===== src/rtl/i2c_arb_pkg.sv =====
// Shared definitions for the I2C master arbiter and the requesters that talk to it.
package i2c_arb_pkg;

    localparam logic [1:0] INST_START_TX   = 2'd0;
    localparam logic [1:0] INST_STOP_TX    = 2'd1;
    localparam logic [1:0] INST_READ_BYTE  = 2'd2;
    localparam logic [1:0] INST_WRITE_BYTE = 2'd3;

    typedef enum logic [1:0] {
        ARB_IDLE       = 2'd0,
        ARB_OWNED      = 2'd1,
        ARB_FORCE_STOP = 2'd2,
        ARB_FORCE_DONE = 2'd3
    } arb_state_e;

endpackage


===== src/rtl/i2c_arbiter_rr_picker.sv =====
// Round-robin winner search: first eligible index after lastGrant, wrapping.
module rr_picker #(
    parameter int unsigned NUM_REQ = 2,
    parameter int unsigned IW      = 1
) (
    input  logic [NUM_REQ-1:0] eligible,
    input  logic [IW-1:0]      lastGrant,
    output logic               valid,
    output logic [IW-1:0]      winner
);

    logic [IW:0]   sum;
    logic [IW-1:0] cand;

    // Walk from the farthest candidate to the nearest so the nearest eligible wins.
    always_comb begin
        valid  = 1'b0;
        winner = '0;
        sum    = '0;
        cand   = '0;
        for (int unsigned k = NUM_REQ; k >= 1; k--) begin
            sum = {1'b0, lastGrant} + (IW+1)'(k);
            if (sum >= (IW+1)'(NUM_REQ)) begin
                sum = sum - (IW+1)'(NUM_REQ);
            end
            cand = sum[IW-1:0];
            if (eligible[cand]) begin
                valid  = 1'b1;
                winner = cand;
            end
        end
    end

endmodule


===== src/rtl/i2c_arbiter.sv =====
// Shares one byte-level I2C master among NUM_REQ requesters; ownership spans START..STOP,
// with a watchdog that issues its own STOP when an owner stalls.
module i2c_arbiter
    import i2c_arb_pkg::*;
#(
    parameter int unsigned NUM_REQ = 2,
    parameter int unsigned TIMEOUT = 1024
) (
    input  logic                   clk,
    input  logic                   rst_n,
    input  logic [2*NUM_REQ-1:0]   reqInstruction,
    input  logic [NUM_REQ-1:0]     reqEnable,
    input  logic [8*NUM_REQ-1:0]   reqByteToSend,
    output logic [7:0]             reqByteReceived,
    output logic [NUM_REQ-1:0]     reqComplete,
    output logic [NUM_REQ-1:0]     grant,
    output logic [NUM_REQ-1:0]     timeoutFlag,
    output logic [1:0]             instructionI2C,
    output logic                   enableI2C,
    output logic [7:0]             byteToSendI2C,
    input  logic [7:0]             byteReceivedI2C,
    input  logic                   completeI2C
);

    localparam int unsigned IW = $clog2(NUM_REQ);
    localparam int unsigned CW = $clog2(TIMEOUT + 1);

    arb_state_e          state_q, state_d;
    logic [IW-1:0]       owner_q, owner_d;
    logic [IW-1:0]       last_q, last_d;
    logic                stop_seen_q, stop_seen_d;
    logic [CW-1:0]       idle_cnt_q, idle_cnt_d;
    logic                fs_started_q, fs_started_d;
    logic [NUM_REQ-1:0]  tmo_q, tmo_d;

    logic [NUM_REQ-1:0]  eligible;
    logic                pick_valid;
    logic [IW-1:0]       pick_idx;
    logic [NUM_REQ-1:0]  own_onehot;
    logic [1:0]          own_inst;
    logic                own_en;
    logic [7:0]          own_byte;

    assign reqByteReceived = byteReceivedI2C;
    assign timeoutFlag     = tmo_q;

    // Per-requester decode and the owner's slice of the request bus.
    always_comb begin
        eligible   = '0;
        own_onehot = '0;
        own_inst   = INST_START_TX;
        own_en     = 1'b0;
        own_byte   = '0;
        for (int i = 0; i < int'(NUM_REQ); i++) begin
            eligible[i]   = reqEnable[i] && (reqInstruction[2*i +: 2] == INST_START_TX);
            own_onehot[i] = (owner_q == IW'(i));
            if (owner_q == IW'(i)) begin
                own_inst = reqInstruction[2*i +: 2];
                own_en   = reqEnable[i];
                own_byte = reqByteToSend[8*i +: 8];
            end
        end
    end

    rr_picker #(
        .NUM_REQ (NUM_REQ),
        .IW      (IW)
    ) u_picker (
        .eligible  (eligible),
        .lastGrant (last_q),
        .valid     (pick_valid),
        .winner    (pick_idx)
    );

    always_ff @(posedge clk) begin
        if (!rst_n) begin
            state_q      <= ARB_IDLE;
            owner_q      <= '0;
            last_q       <= IW'(NUM_REQ - 1);
            stop_seen_q  <= 1'b0;
            idle_cnt_q   <= '0;
            fs_started_q <= 1'b0;
            tmo_q        <= '0;
        end else begin
            state_q      <= state_d;
            owner_q      <= owner_d;
            last_q       <= last_d;
            stop_seen_q  <= stop_seen_d;
            idle_cnt_q   <= idle_cnt_d;
            fs_started_q <= fs_started_d;
            tmo_q        <= tmo_d;
        end
    end

    always_comb begin
        state_d        = state_q;
        owner_d        = owner_q;
        last_d         = last_q;
        stop_seen_d    = stop_seen_q;
        idle_cnt_d     = idle_cnt_q;
        fs_started_d   = fs_started_q;
        tmo_d          = tmo_q;
        instructionI2C = INST_START_TX;
        enableI2C      = 1'b0;
        byteToSendI2C  = '0;
        reqComplete    = '1;
        grant          = '0;

        case (state_q)
            ARB_IDLE: begin
                if (pick_valid) begin
                    owner_d     = pick_idx;
                    last_d      = pick_idx;
                    stop_seen_d = 1'b0;
                    idle_cnt_d  = '0;
                    state_d     = ARB_OWNED;
                end
            end

            ARB_OWNED: begin
                instructionI2C = own_inst;
                enableI2C      = own_en;
                byteToSendI2C  = own_byte;
                reqComplete    = ~own_onehot | {NUM_REQ{completeI2C}};
                grant          = own_onehot;
                if (own_en) begin
                    idle_cnt_d = '0;
                    if (own_inst == INST_STOP_TX) begin
                        stop_seen_d = 1'b1;
                    end
                end else begin
                    idle_cnt_d = idle_cnt_q + CW'(1);
                    if (stop_seen_q) begin
                        state_d = ARB_IDLE;
                    end else if (idle_cnt_q == CW'(TIMEOUT - 1)) begin
                        tmo_d        = tmo_q | own_onehot;
                        fs_started_d = 1'b0;
                        state_d      = ARB_FORCE_STOP;
                    end
                end
            end

            // Watchdog STOP: wait for the master to go busy, then for it to finish.
            ARB_FORCE_STOP: begin
                instructionI2C = INST_STOP_TX;
                enableI2C      = 1'b1;
                if (!completeI2C) begin
                    fs_started_d = 1'b1;
                end else if (fs_started_q) begin
                    state_d = ARB_FORCE_DONE;
                end
            end

            ARB_FORCE_DONE: begin
                state_d = ARB_IDLE;
            end

            default: begin
                state_d = ARB_IDLE;
            end
        endcase
    end

endmodule

===== config.mk =====
export PLATFORM = ihp-sg13g2
export DESIGN_NAME = i2c_arbiter
export DESIGN_NICKNAME = d
export VERILOG_FILES = /design/src/rtl/i2c_arb_pkg.sv /design/src/rtl/i2c_arbiter_rr_picker.sv /design/src/rtl/i2c_arbiter.sv
export SDC_FILE = /design/constraint.sdc
export NUM_CORES = 1
export LEC_CHECK = 0
export ABC_AREA = 1
export BUFFER_PORTS_ARGS = -buffer_cell sg13g2_buf_1
export CAP_MARGIN = 5
export CORE_MARGIN = 17
export CORE_UTILIZATION = 38
export DETAILED_ROUTE_END_ITERATION = 10
export GPL_TIMING_DRIVEN = 0
export HOLD_SLACK_MARGIN = 0.1
export PLACE_DENSITY = 0.65
export SLEW_MARGIN = 25
export SYNTH_ARGS = -nofsm -noshare
export SYNTH_HDL_FRONTEND = slang
export SYNTH_SLANG_ARGS = --single-unit

===== constraint.sdc =====
create_clock -name clk -period 1.5 [get_ports clk]
set_input_delay 0.225 -clock clk [delete_from_list [all_inputs] [get_ports clk]]
set_output_delay 0.225 -clock clk [all_outputs]
set_load 0.02 [all_outputs]

==> metrics.md, run 1 <==
| Metric | Value |
|---|---|
| WP buf/inv | `0` |
| Worst-Skew Late Latency | `0.19 ns` |
| Metal3 WL | `1890 microns` |
| N_diodes | `0` |
| Final Critical Period | `between 1 and 1.5 ns` |
| CTS clk-pin slew, worst paths | `around 0.04 ns` |
| Logic pwr share | `22.6%` |
| Via count | `1267` |
| Layout cell share with drive strength beyond 1 | `10.7%` |
| ANT nets after route | `0` |
| DRT iter0 DRCs | `67` |
| H-tree levels | `2` |
| Achievable Freq | `730 MHz` |
| Pin count of the biggest net entering global routing | `9` |
| Metal4 WL post-DR | `57 microns` |
| Yosys reg bits | `19` |
| Crit-path slowest cell | `dfrbpq_1` |
| Tap cells | `0` |
| Clk network pwr share | `18.8%` |
| Critical Path RT | `1.56 ns` |
| Pre-Repair DR Iteration Count | `4` |
| Area of the mapped netlist | `2190 sq um` |
| Hold Fails Final Rpt | `0` |
| First-pass GRT wire length | `around 8000 microns` |
| Layout net count | `around 290` |
| Cells after Synth | `175` |
| Max Root-Sink Buffers | `2` |
| Max Fanout on Critical Path | `5` |
| Hold crit path type | `reg2reg` |
| Worst-margin pin slew | `~0.26 ns` |
| Most common cell in the netlist | `inv_1` |
| Pins over their fanout limit | `0` |
| Num ports | `58` |
| CP top delay family | `simple AND/OR/NAND/NOR gates` |
| Power per standard cell area | `between 400 and 500 nW/um^2` |
| Headroom to the max-slew limit | `89.5%` |
| Fillers | `358` |
| Crit. End Element | `register` |
| Max Used Layer | `Metal4` |
| Core Rows | `19` |
| Synth area leaders | `dfrbpq_1 (42%), inv_1 (8.9%), o21ai_1 (7.9%)` |
| Die Ht | `110 microns` |
| Final setup violation count | `0` |
| Cells along the critical path | `nand2_1 -> nor3_2 -> nand3_1 -> nor3_2 -> nand3_1 -> nor3_2 -> nand3_1 -> a21oi_1` |
| Synth top area share | `42.5%` |
| Net Switching | `0.316 mW` |
| Crit share post-route | `~91%` |
| Tot Pwr | `1.25 mW` |
| Setup TNS | `0 ns` |
| CTS tree | `done` |
| TritonCTS Buffers | `5` |
| Grt total ovfl | `0` |
| Core area | `5410 sq um` |
| HPWL Detailed | `4130 microns` |
| P_leak | `164 nW` |
| CP Data Arrival Time | `1.43 ns` |
| Vias in the first global route | `1256` |
| Root Buffer | `buf_4` |
| Die area | `12100 sq um` |
| Metal2 WL | `3000 microns` |
| Die width | `approximately 110 microns` |
| CTS Sinks | `19` |
| Antenna violations before repair | `0` |
| Slew Limit Fails | `0` |
| Commonest cells post-synth | `inv_1 (36), nand2_1 (21), dfrbpq_1 (19), o21ai_1 (19), a21oi_1 (18)` |
| Largest area contributor in the netlist | `dfrbpq_1` |
| Initial core utilization | `about 40%` |
| Sequential share of power | `58.5%` |
| Syn Area/Cell | `~13 sq um` |
| Startpoint Class | `register` |
| Area Overhead vs Synth | `29.7%` |
| Gr usage total | `5.84%` |
| IO Port Bufs | `49` |
| Crit-path max cell delay | `0.23 ns` |
| Register area share after synthesis | `42.5%` |
| Status | `finished, final reports clean` |
| Routed wire length | `4940 microns` |
| Worst vdd ir | `2.86 mV` |
| Main synth FF type | `dfrbpq_1` |
| Maxcap violations | `0` |
| Synthesis warning total | `1` |
| Placer Congestion | `between 0.4 and 0.5` |
| Drt drc | `0` |
| Worst Skew | `just over 0.003 ns` |
| DR WL/cell | `19.5 microns` |
| Critical path type | `reg2reg` |
| Sw frac | `about a quarter` |
| RSZ-0062 raised after global routing | `no` |
| Distinct cells, synth | `19` |
| Int Power | `0.935 mW` |
| Vias per inst | `5.01` |
## state kept, by name, summed over array words and instances (netlist names)
signal and flops:
fs_started_q 1, idle_cnt_q 11, last_q 1, owner_q 1, state_q 2, stop_seen_q 1, timeoutFlag 2
## worst min-delay path: cells and delay by family, from the launching register on
kind / cells / cell delay, ns
DFF: 1 / 0.18
AOI/OAI and AO/OA: 1 / 0.05
buffers and inverters: 1 / 0.03
## per-layer routing
layer / global-route usage, % / vias up
Metal3: 8.14 / 12
Metal2: 16.3 / 534
Metal5: 0 / -
Metal1: - / 721
Metal4: 0 / 0
## power groups by stage
stage | registers [mW] | logic, mW | clock network (mW)
after floorplan | 0.734 | 0.177 | 0
after detailed placement | 0.738 | 0.266 | 0
after global placement | 0.738 | 0.258 | 0
final | 0.732 | 0.283 | 0.235
after CTS | 0.730 | 0.273 | 0.246
after global routing | 0.735 | 0.323 | 0.267
## kinds of logic after synthesis
family                 count (synthesis)  synth area share, %
AOI/OAI and AO/OA                     43                 18.5
buffers and inverters                 46                 12.3
DFF                                   19                 42.5
other                                  1                0.331
and+or+nand+nor                       66                 26.5
## placed cells by master (no fill, tap or decap)
| cell type | count |
|---|---|
| buf_1 | 56 |
| inv_1 | 35 |
| nand2_1 | 21 |
| o21ai_1 | 19 |
| tiehi | 19 |
| a21oi_1 | 18 |
| dfrbpq_1 | 18 |
| nor2_1 | 11 |
| nand3_1 | 10 |
| buf_2 | 7 |
| buf_4 | 6 |
| nor2_2 | 5 |
| a22oi_1 | 5 |
| nor3_2 | 5 |
| nand4_1 | 4 |
| nor3_1 | 4 |
| inv_2 | 2 |
| nand2b_1 | 2 |
| and3_1 | 2 |
| nand3b_1 | 1 |
| nand2_2 | 1 |
| a221oi_1 | 1 |
| dfrbpq_2 | 1 |
## timing repair
item,4_1_cts,5_1_grt
pin swaps,0,3
setup endpoints to repair,10,12
setup buffers,0,2
resized for setup,4,13
gates cloned,0,0
hold buffers,0,0
hold endpoints to repair,0,0
## final cells by class
cell class | instances | area, sq um | share of cell area (%)
tie cells | 19 | 138 | 4.85
clock buffers | 5 | 72.6 | 2.55
multi-input cells | 109 | 1010 | 35.5
inverters | 36 | 200 | 7.02
plain buffers | 10 | 74.4 | 2.62
repair buffers | 54 | 410 | 14.4
flip-flops and latches | 19 | 933 | 32.8
clock inverters | 1 | 5.44 | 0.191
## stage by stage
step | area [sq um] | util (%) | hold slack, ns | worst slack [ns] | instances
after floorplan | 2320 | - | 0.279 | 0.156 | 193
after global placement | 2680 | 49.5 | 0.285 | 0.165 | 242
after detailed placement | 2700 | 49.9 | 0.289 | 0.0964 | 245
after CTS | 2790 | 51.5 | 0.297 | 0.0396 | 251
after global routing | 2840 | 52.5 | 0.311 | 0.00545 | 253
final | 2840 | 52.5 | 0.292 | 0.131 | 253
## path summary, 6_finish.rpt
kind | from | slack [ns] | cells after the start | end
worst min-delay path | timeoutFlag[0] | 0.29 | 2 | timeoutFlag[0]
worst max register to register | idle_cnt_q[0] | 0.13 | 8 | timeoutFlag[1]
worst max-delay path | idle_cnt_q[0] | 0.13 | 8 | timeoutFlag[1]
worst min register to register | timeoutFlag[0] | 0.29 | 2 | timeoutFlag[0]
Note: power is estimated with default switching activity, not from simulation.
==> run 2, diff against run 1 <==
- ABC_AREA: 1 -> default
- CAP_MARGIN: 5 -> 25
- PLACE_DENSITY: 0.65 -> default
==> run 2 against run 1 <==
Critical path depth rose by 1; final cell count increased by 10%; sequential power down 5.2%; largest power group unchanged; hold slack got worse by 0.029 ns; global-route usage is 0.23 points higher; design area up 12%; via count is 16% higher; area after synthesis up 13%; flip-flop and latch count unchanged; total power decreased by 12%; core utilization is 0.10 points higher; register-to-register slack barely moved.
==> metrics.md, run 2 <==
| Metric | Value |
|---|---|
| Area of the mapped netlist | `2490 sq um (+13%)` |
| Num ports | `58 (unchanged)` |
| Max Root-Sink Buffers | `2 (unchanged)` |
| WP buf/inv | `5 (+5)` |
| N_diodes | `0 (unchanged)` |
| Worst vdd ir | `3.47 mV (+21%)` |
| Layout cell share with drive strength beyond 1 | `6.45% (-4.2 points)` |
| Die area | `13200 sq um (+9.2%)` |
| Gr usage total | `6.07% (+0.23 points)` |
| Final setup violation count | `0 (unchanged)` |
| Crit. End Element | `register` |
| Yosys reg bits | `19 (unchanged)` |
| Worst-Skew Late Latency | `0.19 ns (about the same)` |
| CP Data Arrival Time | `1.43 ns (about the same)` |
| Final Critical Period | `1.37 ns (+0.00350 ns)` |
| Most common cell in the netlist | `nand2_1` |
| Initial core utilization | `41.0% (+0.52 points)` |
| Vias in the first global route | `1409 (+12%)` |
| Root Buffer | `buf_4` |
| Grt total ovfl | `0 (unchanged)` |
| DRT iter0 DRCs | `82 (+22%)` |
| Routed wire length | `5740 microns (+16%)` |
| CTS tree | `done` |
| Worst-margin pin slew | `0.263 ns (+0.00000787 ns)` |
| IO Port Bufs | `49 (unchanged)` |
| RSZ-0062 raised after global routing | `no` |
| Maxcap violations | `0 (unchanged)` |
| Setup TNS | `0 ns (unchanged)` |
| Via count | `1465 (+16%)` |
| P_leak | `187 nW (+14%)` |
| Vias per inst | `5.25 (+4.9%)` |
| Cells after Synth | `190 (+8.6%)` |
| Layout net count | `313 (+9.1%)` |
| Most frequent cells in the layout | `buf_1 (75), nand2_1 (24), dfrbpq_1 (19), tiehi (19), a21oi_1 (18)` |
| Metal2 WL | `3450 microns (+15%)` |
| Core Rows | `20 (+1)` |
| Synth area leaders | `dfrbpq_1 (37%), nand2_1 (7.0%), a21oi_1 (6.6%)` |
| Achievable Freq | `728 MHz (-0.25%)` |
| Syn Area/Cell | `13.1 sq um (+4.5%)` |
| Die Ht | `115 microns (+4.5%)` |
| Main synth FF type | `dfrbpq_1` |
| Metal3 WL | `2180 microns (+15%)` |
| Headroom to the max-slew limit | `89.5% (about the same)` |
| Crit share post-route | `91.5% (+0.23 points)` |
| Synth top area share | `37.5% (-5.0 points)` |
| Critical Path RT | `1.56 ns (about the same)` |
| Register area share after synthesis | `37.5% (-5.0 points)` |
| Post-DP Area | `3060 sq um (+13%)` |
| DR WL/cell | `20.6 microns (+5.3%)` |
| Tap cells | `0 (unchanged)` |
| Max Fanout on Critical Path | `8 (+3)` |
| Cells along the critical path | `buf_4 -> buf_1 -> nand2b_2 -> buf_4 -> buf_1 -> nor3_2 -> nand3_1 -> buf_4 -> o21ai_1` |
| CP top delay family | `buffers and inverters` |
| Power per standard cell area | `346 nW/um^2 (-21%)` |
| ANT nets after route | `0 (unchanged)` |
| Placer Congestion | `0.472 (+1.2%)` |
| Die width | `115 microns (+4.5%)` |
| Drt drc | `0 (unchanged)` |
| Slew Limit Fails | `0 (unchanged)` |
| Critical path type | `reg2reg` |
| Area of the multi-input gates | `1330 sq um (+31%)` |
| Fillers | `378 (+5.6%)` |
| Worst Skew | `0.00635 ns (+0.00326 ns)` |
| Sequential Area | `931 sq um (-0.19%)` |
| Crit-path slowest cell | `nor3_2` |
| Commonest cells post-synth | `nand2_1 (24), dfrbpq_1 (19), a21oi_1 (18), buf_1 (15), o21ai_1 (14)` |
| CTS Sinks | `19 (unchanged)` |
| Hold Fails Final Rpt | `0 (unchanged)` |
| Fin area | `3190 sq um (+12%)` |
| Core area | `6060 sq um (+12%)` |
| Pins over their fanout limit | `0 (unchanged)` |
| TritonCTS Buffers | `5 (unchanged)` |
| Largest register FFs | `11 (unchanged)` |
| Crit-path max cell delay | `0.20 ns (-0.03 ns)` |
| CTS clk-pin slew, worst paths | `0.04 ns (about the same)` |
| Metal4 WL post-DR | `115 microns (+100%)` |
| Reg with most FFs | `idle_cnt_q` |
| HPWL Detailed | `4710 microns (+14%)` |
| Hold crit path type | `in2reg` |
| Synthesis warning total | `1 (unchanged)` |
| Antenna violations before repair | `0 (unchanged)` |
| First-pass GRT wire length | `8720 microns (+12%)` |
| Distinct cells, synth | `30 (+11)` |
| Largest area contributor in the netlist | `dfrbpq_1` |
| Most frequent cell on the critical path | `buf_4` |
| Commonest non-fill, non-tap cell in the layout | `buf_1` |
| H-tree levels | `2 (unchanged)` |
| Pin count of the biggest net entering global routing | `9 (unchanged)` |
| Startpoint Class | `register` |
| Status | `finished, final reports clean` |
| Pre-Repair DR Iteration Count | `4 (unchanged)` |
| Area Overhead vs Synth | `28.3%` |
## run 2: cell types whose count changed in the layout (fill, tap and decap cells not counted), sizes merged, moves of 3 or more
cell,change
a22oi,+5
nor3,-4
nor2,-5
and2,+4
o21ai,-5
nor4,+3
nand4,+6
inv,-25
nor2b,+4
nand2b,+11
buf,+20
## run 2: per-stage QoR
step	hold WS [ns]	setup slack, ns	total power, mW	util [%]	std cells
after floorplan	0.285	0.485	0.802	-	208
after global placement	0.272	0.258	0.851	49.0	257
after detailed placement	0.281	0.0597	0.859	50.5	269
after CTS	0.253	0.00859	1.10	51.8	275
after global routing	0.267	0.00963	1.14	52.6	279
final	0.262	0.127	1.10	52.6	279
## run 2: worst paths after layout
kind	startpoint	to	slack, ns	cells after the start
hold reg to reg	timeoutFlag[1]	timeoutFlag[1]	0.29	2
setup / recovery	state_q[1]	timeoutFlag[0]	0.13	9
setup reg to reg	state_q[1]	timeoutFlag[0]	0.13	9
hold / removal	completeI2C	fs_started_q	0.26	3
## run 2: routing by layer
metal   vias to the layer above  global-route usage (%)  share of wire (%)
Metal3                       28                    8.61                 38
Metal1                      834                       -                  -
Metal2                      603                    16.6                 60
Metal5                        -                       0                  0
Metal4                        0                       0                2.0
## run 2: cells by family (layout without fill, tap and decap cells)
kind of cell / after synthesis / after routing / synth area share, %
mux: 2 / 2 / 1.53
buf+inv: 30 / 101 / 9.05
compound gates: 45 / 45 / 17.7
simple gates: 93 / 93 / 33.9
other cells: 1 / 19 / 0.292
flops: 19 / 19 / 37.5
## run 2: report_power, final
part           internal, mW  switching (mW)
Combinational        0.0658          0.0976
Clock                 0.125           0.121
Sequential            0.689         0.00486
## run 2: final cells by class
type	count	share of cell area [%]
clock inverters	1	0.171
plain buffers	19	5.18
tie cells	19	4.32
inverters	11	1.88
repair buffers	65	15.4
multi-input cells	140	41.6
clock buffers	5	2.28
flip-flops and latches	19	29.2
## run 2: what timing repair did
action | 4_1_cts | 5_1_grt
resized for setup | 0 | 4
setup buffers | 0 | 4
endpoints found under the setup margin | 0 | 18
hold buffers | 0 | 0
## run 2: worst reg2reg max path, stage by stage, from the launching register on
cell and delay (ns):
dfrbpq_1 0.17, buf_4 0.07, buf_1 0.13, nand2b_2 0.15, buf_4 0.10, buf_1 0.08, nor3_2 0.20, nand3_1 0.13
buf_4 0.10, o21ai_1 0.09
==> run 3, diff against run 2 <==
- PLACE_DENSITY: default -> 0.64
==> run 3 against run 2 <==
Clock skew is essentially flat; first-iteration DRC count is 20% lower; total power is 0.62% lower; global-route usage increased by 0.29 points; setup slack got worse by 0.047 ns; critical path depth unchanged; die area unchanged; design area decreased by 0.11%; flip-flop and latch count did not move; sequential power barely moved; clock power decreased by 3%.
==> metrics.md, run 3 (same netlist as run 2, synthesis figures left out) <==
| Metric | Value |
|---|---|
| Status | `finished, final reports clean` |
| HPWL Detailed | `4790 microns (+1.7%)` |
| Power per standard cell area | `344 nW/um^2 (-0.51%)` |
| Pin count of the biggest net entering global routing | `9 (unchanged)` |
| Critical Path RT | `1.56 ns (about the same)` |
| DRT iter0 DRCs | `66 (-20%)` |
| Achievable Freq | `704 MHz (-3.3%)` |
| Fillers | `388 (+2.6%)` |
| Routed wire length | `5780 microns (+0.68%)` |
| Initial core utilization | `41.0% (unchanged)` |
| Layout net count | `313 (unchanged)` |
| Gr usage total | `6.35% (+0.29 points)` |
| Metal3 WL | `2290 microns (+5.2%)` |
| Vias per inst | `5.34 (+1.7%)` |
| Max Root-Sink Buffers | `2 (unchanged)` |
| Metal2 WL | `3410 microns (-1.1%)` |
| Final Critical Period | `1.42 ns (+0.0468 ns)` |
| Sequential Area | `931 sq um (unchanged)` |
| First-pass GRT wire length | `9320 microns (+6.8%)` |
| CTS clk-pin slew, worst paths | `0.04 ns (about the same)` |
| Metal4 WL post-DR | `80 microns (-30%)` |
| Area Overhead vs Synth | `28.2%` |
| Setup TNS | `0 ns (unchanged)` |
| Die Ht | `115 microns (unchanged)` |
| Commonest non-fill, non-tap cell in the layout | `buf_1` |
| Maxcap violations | `0 (unchanged)` |
| Startpoint Class | `register` |
| CTS Sinks | `19 (unchanged)` |
| Worst-margin pin slew | `0.258 ns (-0.00461 ns)` |
| Num ports | `58 (unchanged)` |
| Headroom to the max-slew limit | `89.7% (+0.18 points)` |
| Max Fanout on Critical Path | `8 (unchanged)` |
| Hold Fails Final Rpt | `0 (unchanged)` |
| Crit share post-route | `94.6% (+3.1 points)` |
| Area of the multi-input gates | `1330 sq um (unchanged)` |
| Crit. End Element | `register` |
| Die area | `13200 sq um (unchanged)` |
| Worst Skew | `0.00600 ns (-0.000346 ns)` |
| Placed cells | `269 (unchanged)` |
| Core Rows | `20 (unchanged)` |
| Worst-Skew Late Latency | `0.19 ns (about the same)` |
| H-tree levels | `2 (unchanged)` |
| Slew Limit Fails | `0 (unchanged)` |
| Via count | `1490 (+1.7%)` |
| Tot Pwr | `1.10 mW (-0.62%)` |
| Die width | `115 microns (unchanged)` |
| Root Buffer | `buf_4` |
| CTS tree | `done` |
| Fin area | `3190 sq um (-0.11%)` |
| Final Util | `52.6% (-0.060 points)` |
| TritonCTS Buffers | `5 (unchanged)` |
| Minimum hold slack | `0.280 ns (+0.0174 ns)` |
| Final setup violation count | `0 (unchanged)` |
| Critical path type | `reg2reg` |
| ANT nets after route | `0 (unchanged)` |
| Tap cells | `0 (unchanged)` |
| DR WL/cell | `20.7 microns (+0.68%)` |
| Most frequent cells in the layout | `buf_1 (74), nand2_1 (24), dfrbpq_1 (19), tiehi (19), a21oi_1 (18)` |
| Post-DP Area | `3060 sq um (unchanged)` |
| DP Worst Slack | `0.0233 ns (-0.0364 ns)` |
| Hold crit path type | `in2reg` |
| IO Port Bufs | `49 (unchanged)` |
| Drt drc | `0 (unchanged)` |
| Setup WS post-layout | `0.0803 ns (-0.0468 ns)` |
| Placer Congestion | `0.472 (about the same)` |
| Pins over their fanout limit | `0 (unchanged)` |
| Pre-Repair DR Iteration Count | `4 (unchanged)` |
| N_diodes | `0 (unchanged)` |
| P_leak | `185 nW (-0.86%)` |
| Reg with most FFs | `idle_cnt_q` |
| Final Non-Filler Cells | `279 (unchanged)` |
| Worst vdd ir | `3.89 mV (+12%)` |
| Vias in the first global route | `1534 (+8.9%)` |
| Largest register FFs | `11 (unchanged)` |
| Core area | `6060 sq um (unchanged)` |
| Antenna violations before repair | `0 (unchanged)` |
| Grt total ovfl | `0 (unchanged)` |
| CP Data Arrival Time | `1.48 ns (+0.05 ns)` |
| Layout cell share with drive strength beyond 1 | `6.81% (+0.36 points)` |
run 3: changes by cell type in the layout (fill, tap and decap cells not counted):
cell	previous run	this run
buf_2	5	7
buf_1	75	74
buf_4	8	7
run 3: layout make-up:
class / instances / share of cell area [%]
tie: 19 / 4.33
clock buffer: 5 / 2.28
timing repair buffer: 65 / 15.3
inverter: 11 / 1.88
buffer: 19 / 5.18
clock inverter: 1 / 0.171
sequential: 19 / 29.2
multi-input combinational: 140 / 41.6
run 3: worst paths after layout:
| path | to | from | cells after the start | slack [ns] |
|---|---|---|---|---|
| setup / recovery | timeoutFlag[0] | state_q[1] | 9 | 0.08 |
| hold / removal | fs_started_q | completeI2C | 3 | 0.28 |
| setup reg to reg | timeoutFlag[0] | state_q[1] | 9 | 0.08 |
| hold reg to reg | timeoutFlag[1] | timeoutFlag[1] | 2 | 0.28 |
run 3: timing repair:
item | 4_1_cts | 5_1_grt
hold buffers | 0 | 0
pin swaps | 0 | 2
resized for setup | 1 | 5
endpoints found under the setup margin | 2 | 19
setup buffers | 3 | 1
run 3: report_power, final:
group	total (mW)	switching (mW)	internal [mW]
registers	0.694	0.00487	0.689
clock network	0.239	0.114	0.124
logic	0.163	0.0980	0.0650
run 3: worst max-delay path, cell delays in order (launching register included):
cell and delay, ns:
dfrbpq_1 0.17, buf_4 0.07, buf_1 0.13, nand2b_2 0.15, buf_1 0.10, buf_1 0.10
nor3_2 0.20, nand3_1 0.16, buf_4 0.11, o21ai_1 0.09
run 3: layer usage:
layer | global-route usage (%) | vias up | part of all wire (%)
Metal2 | 16.9 | 636 | 59
Metal1 | - | 832 | -
Metal3 | 9.39 | 22 | 40
Metal5 | 0 | - | 0
Metal4 | 0 | 0 | 1.4
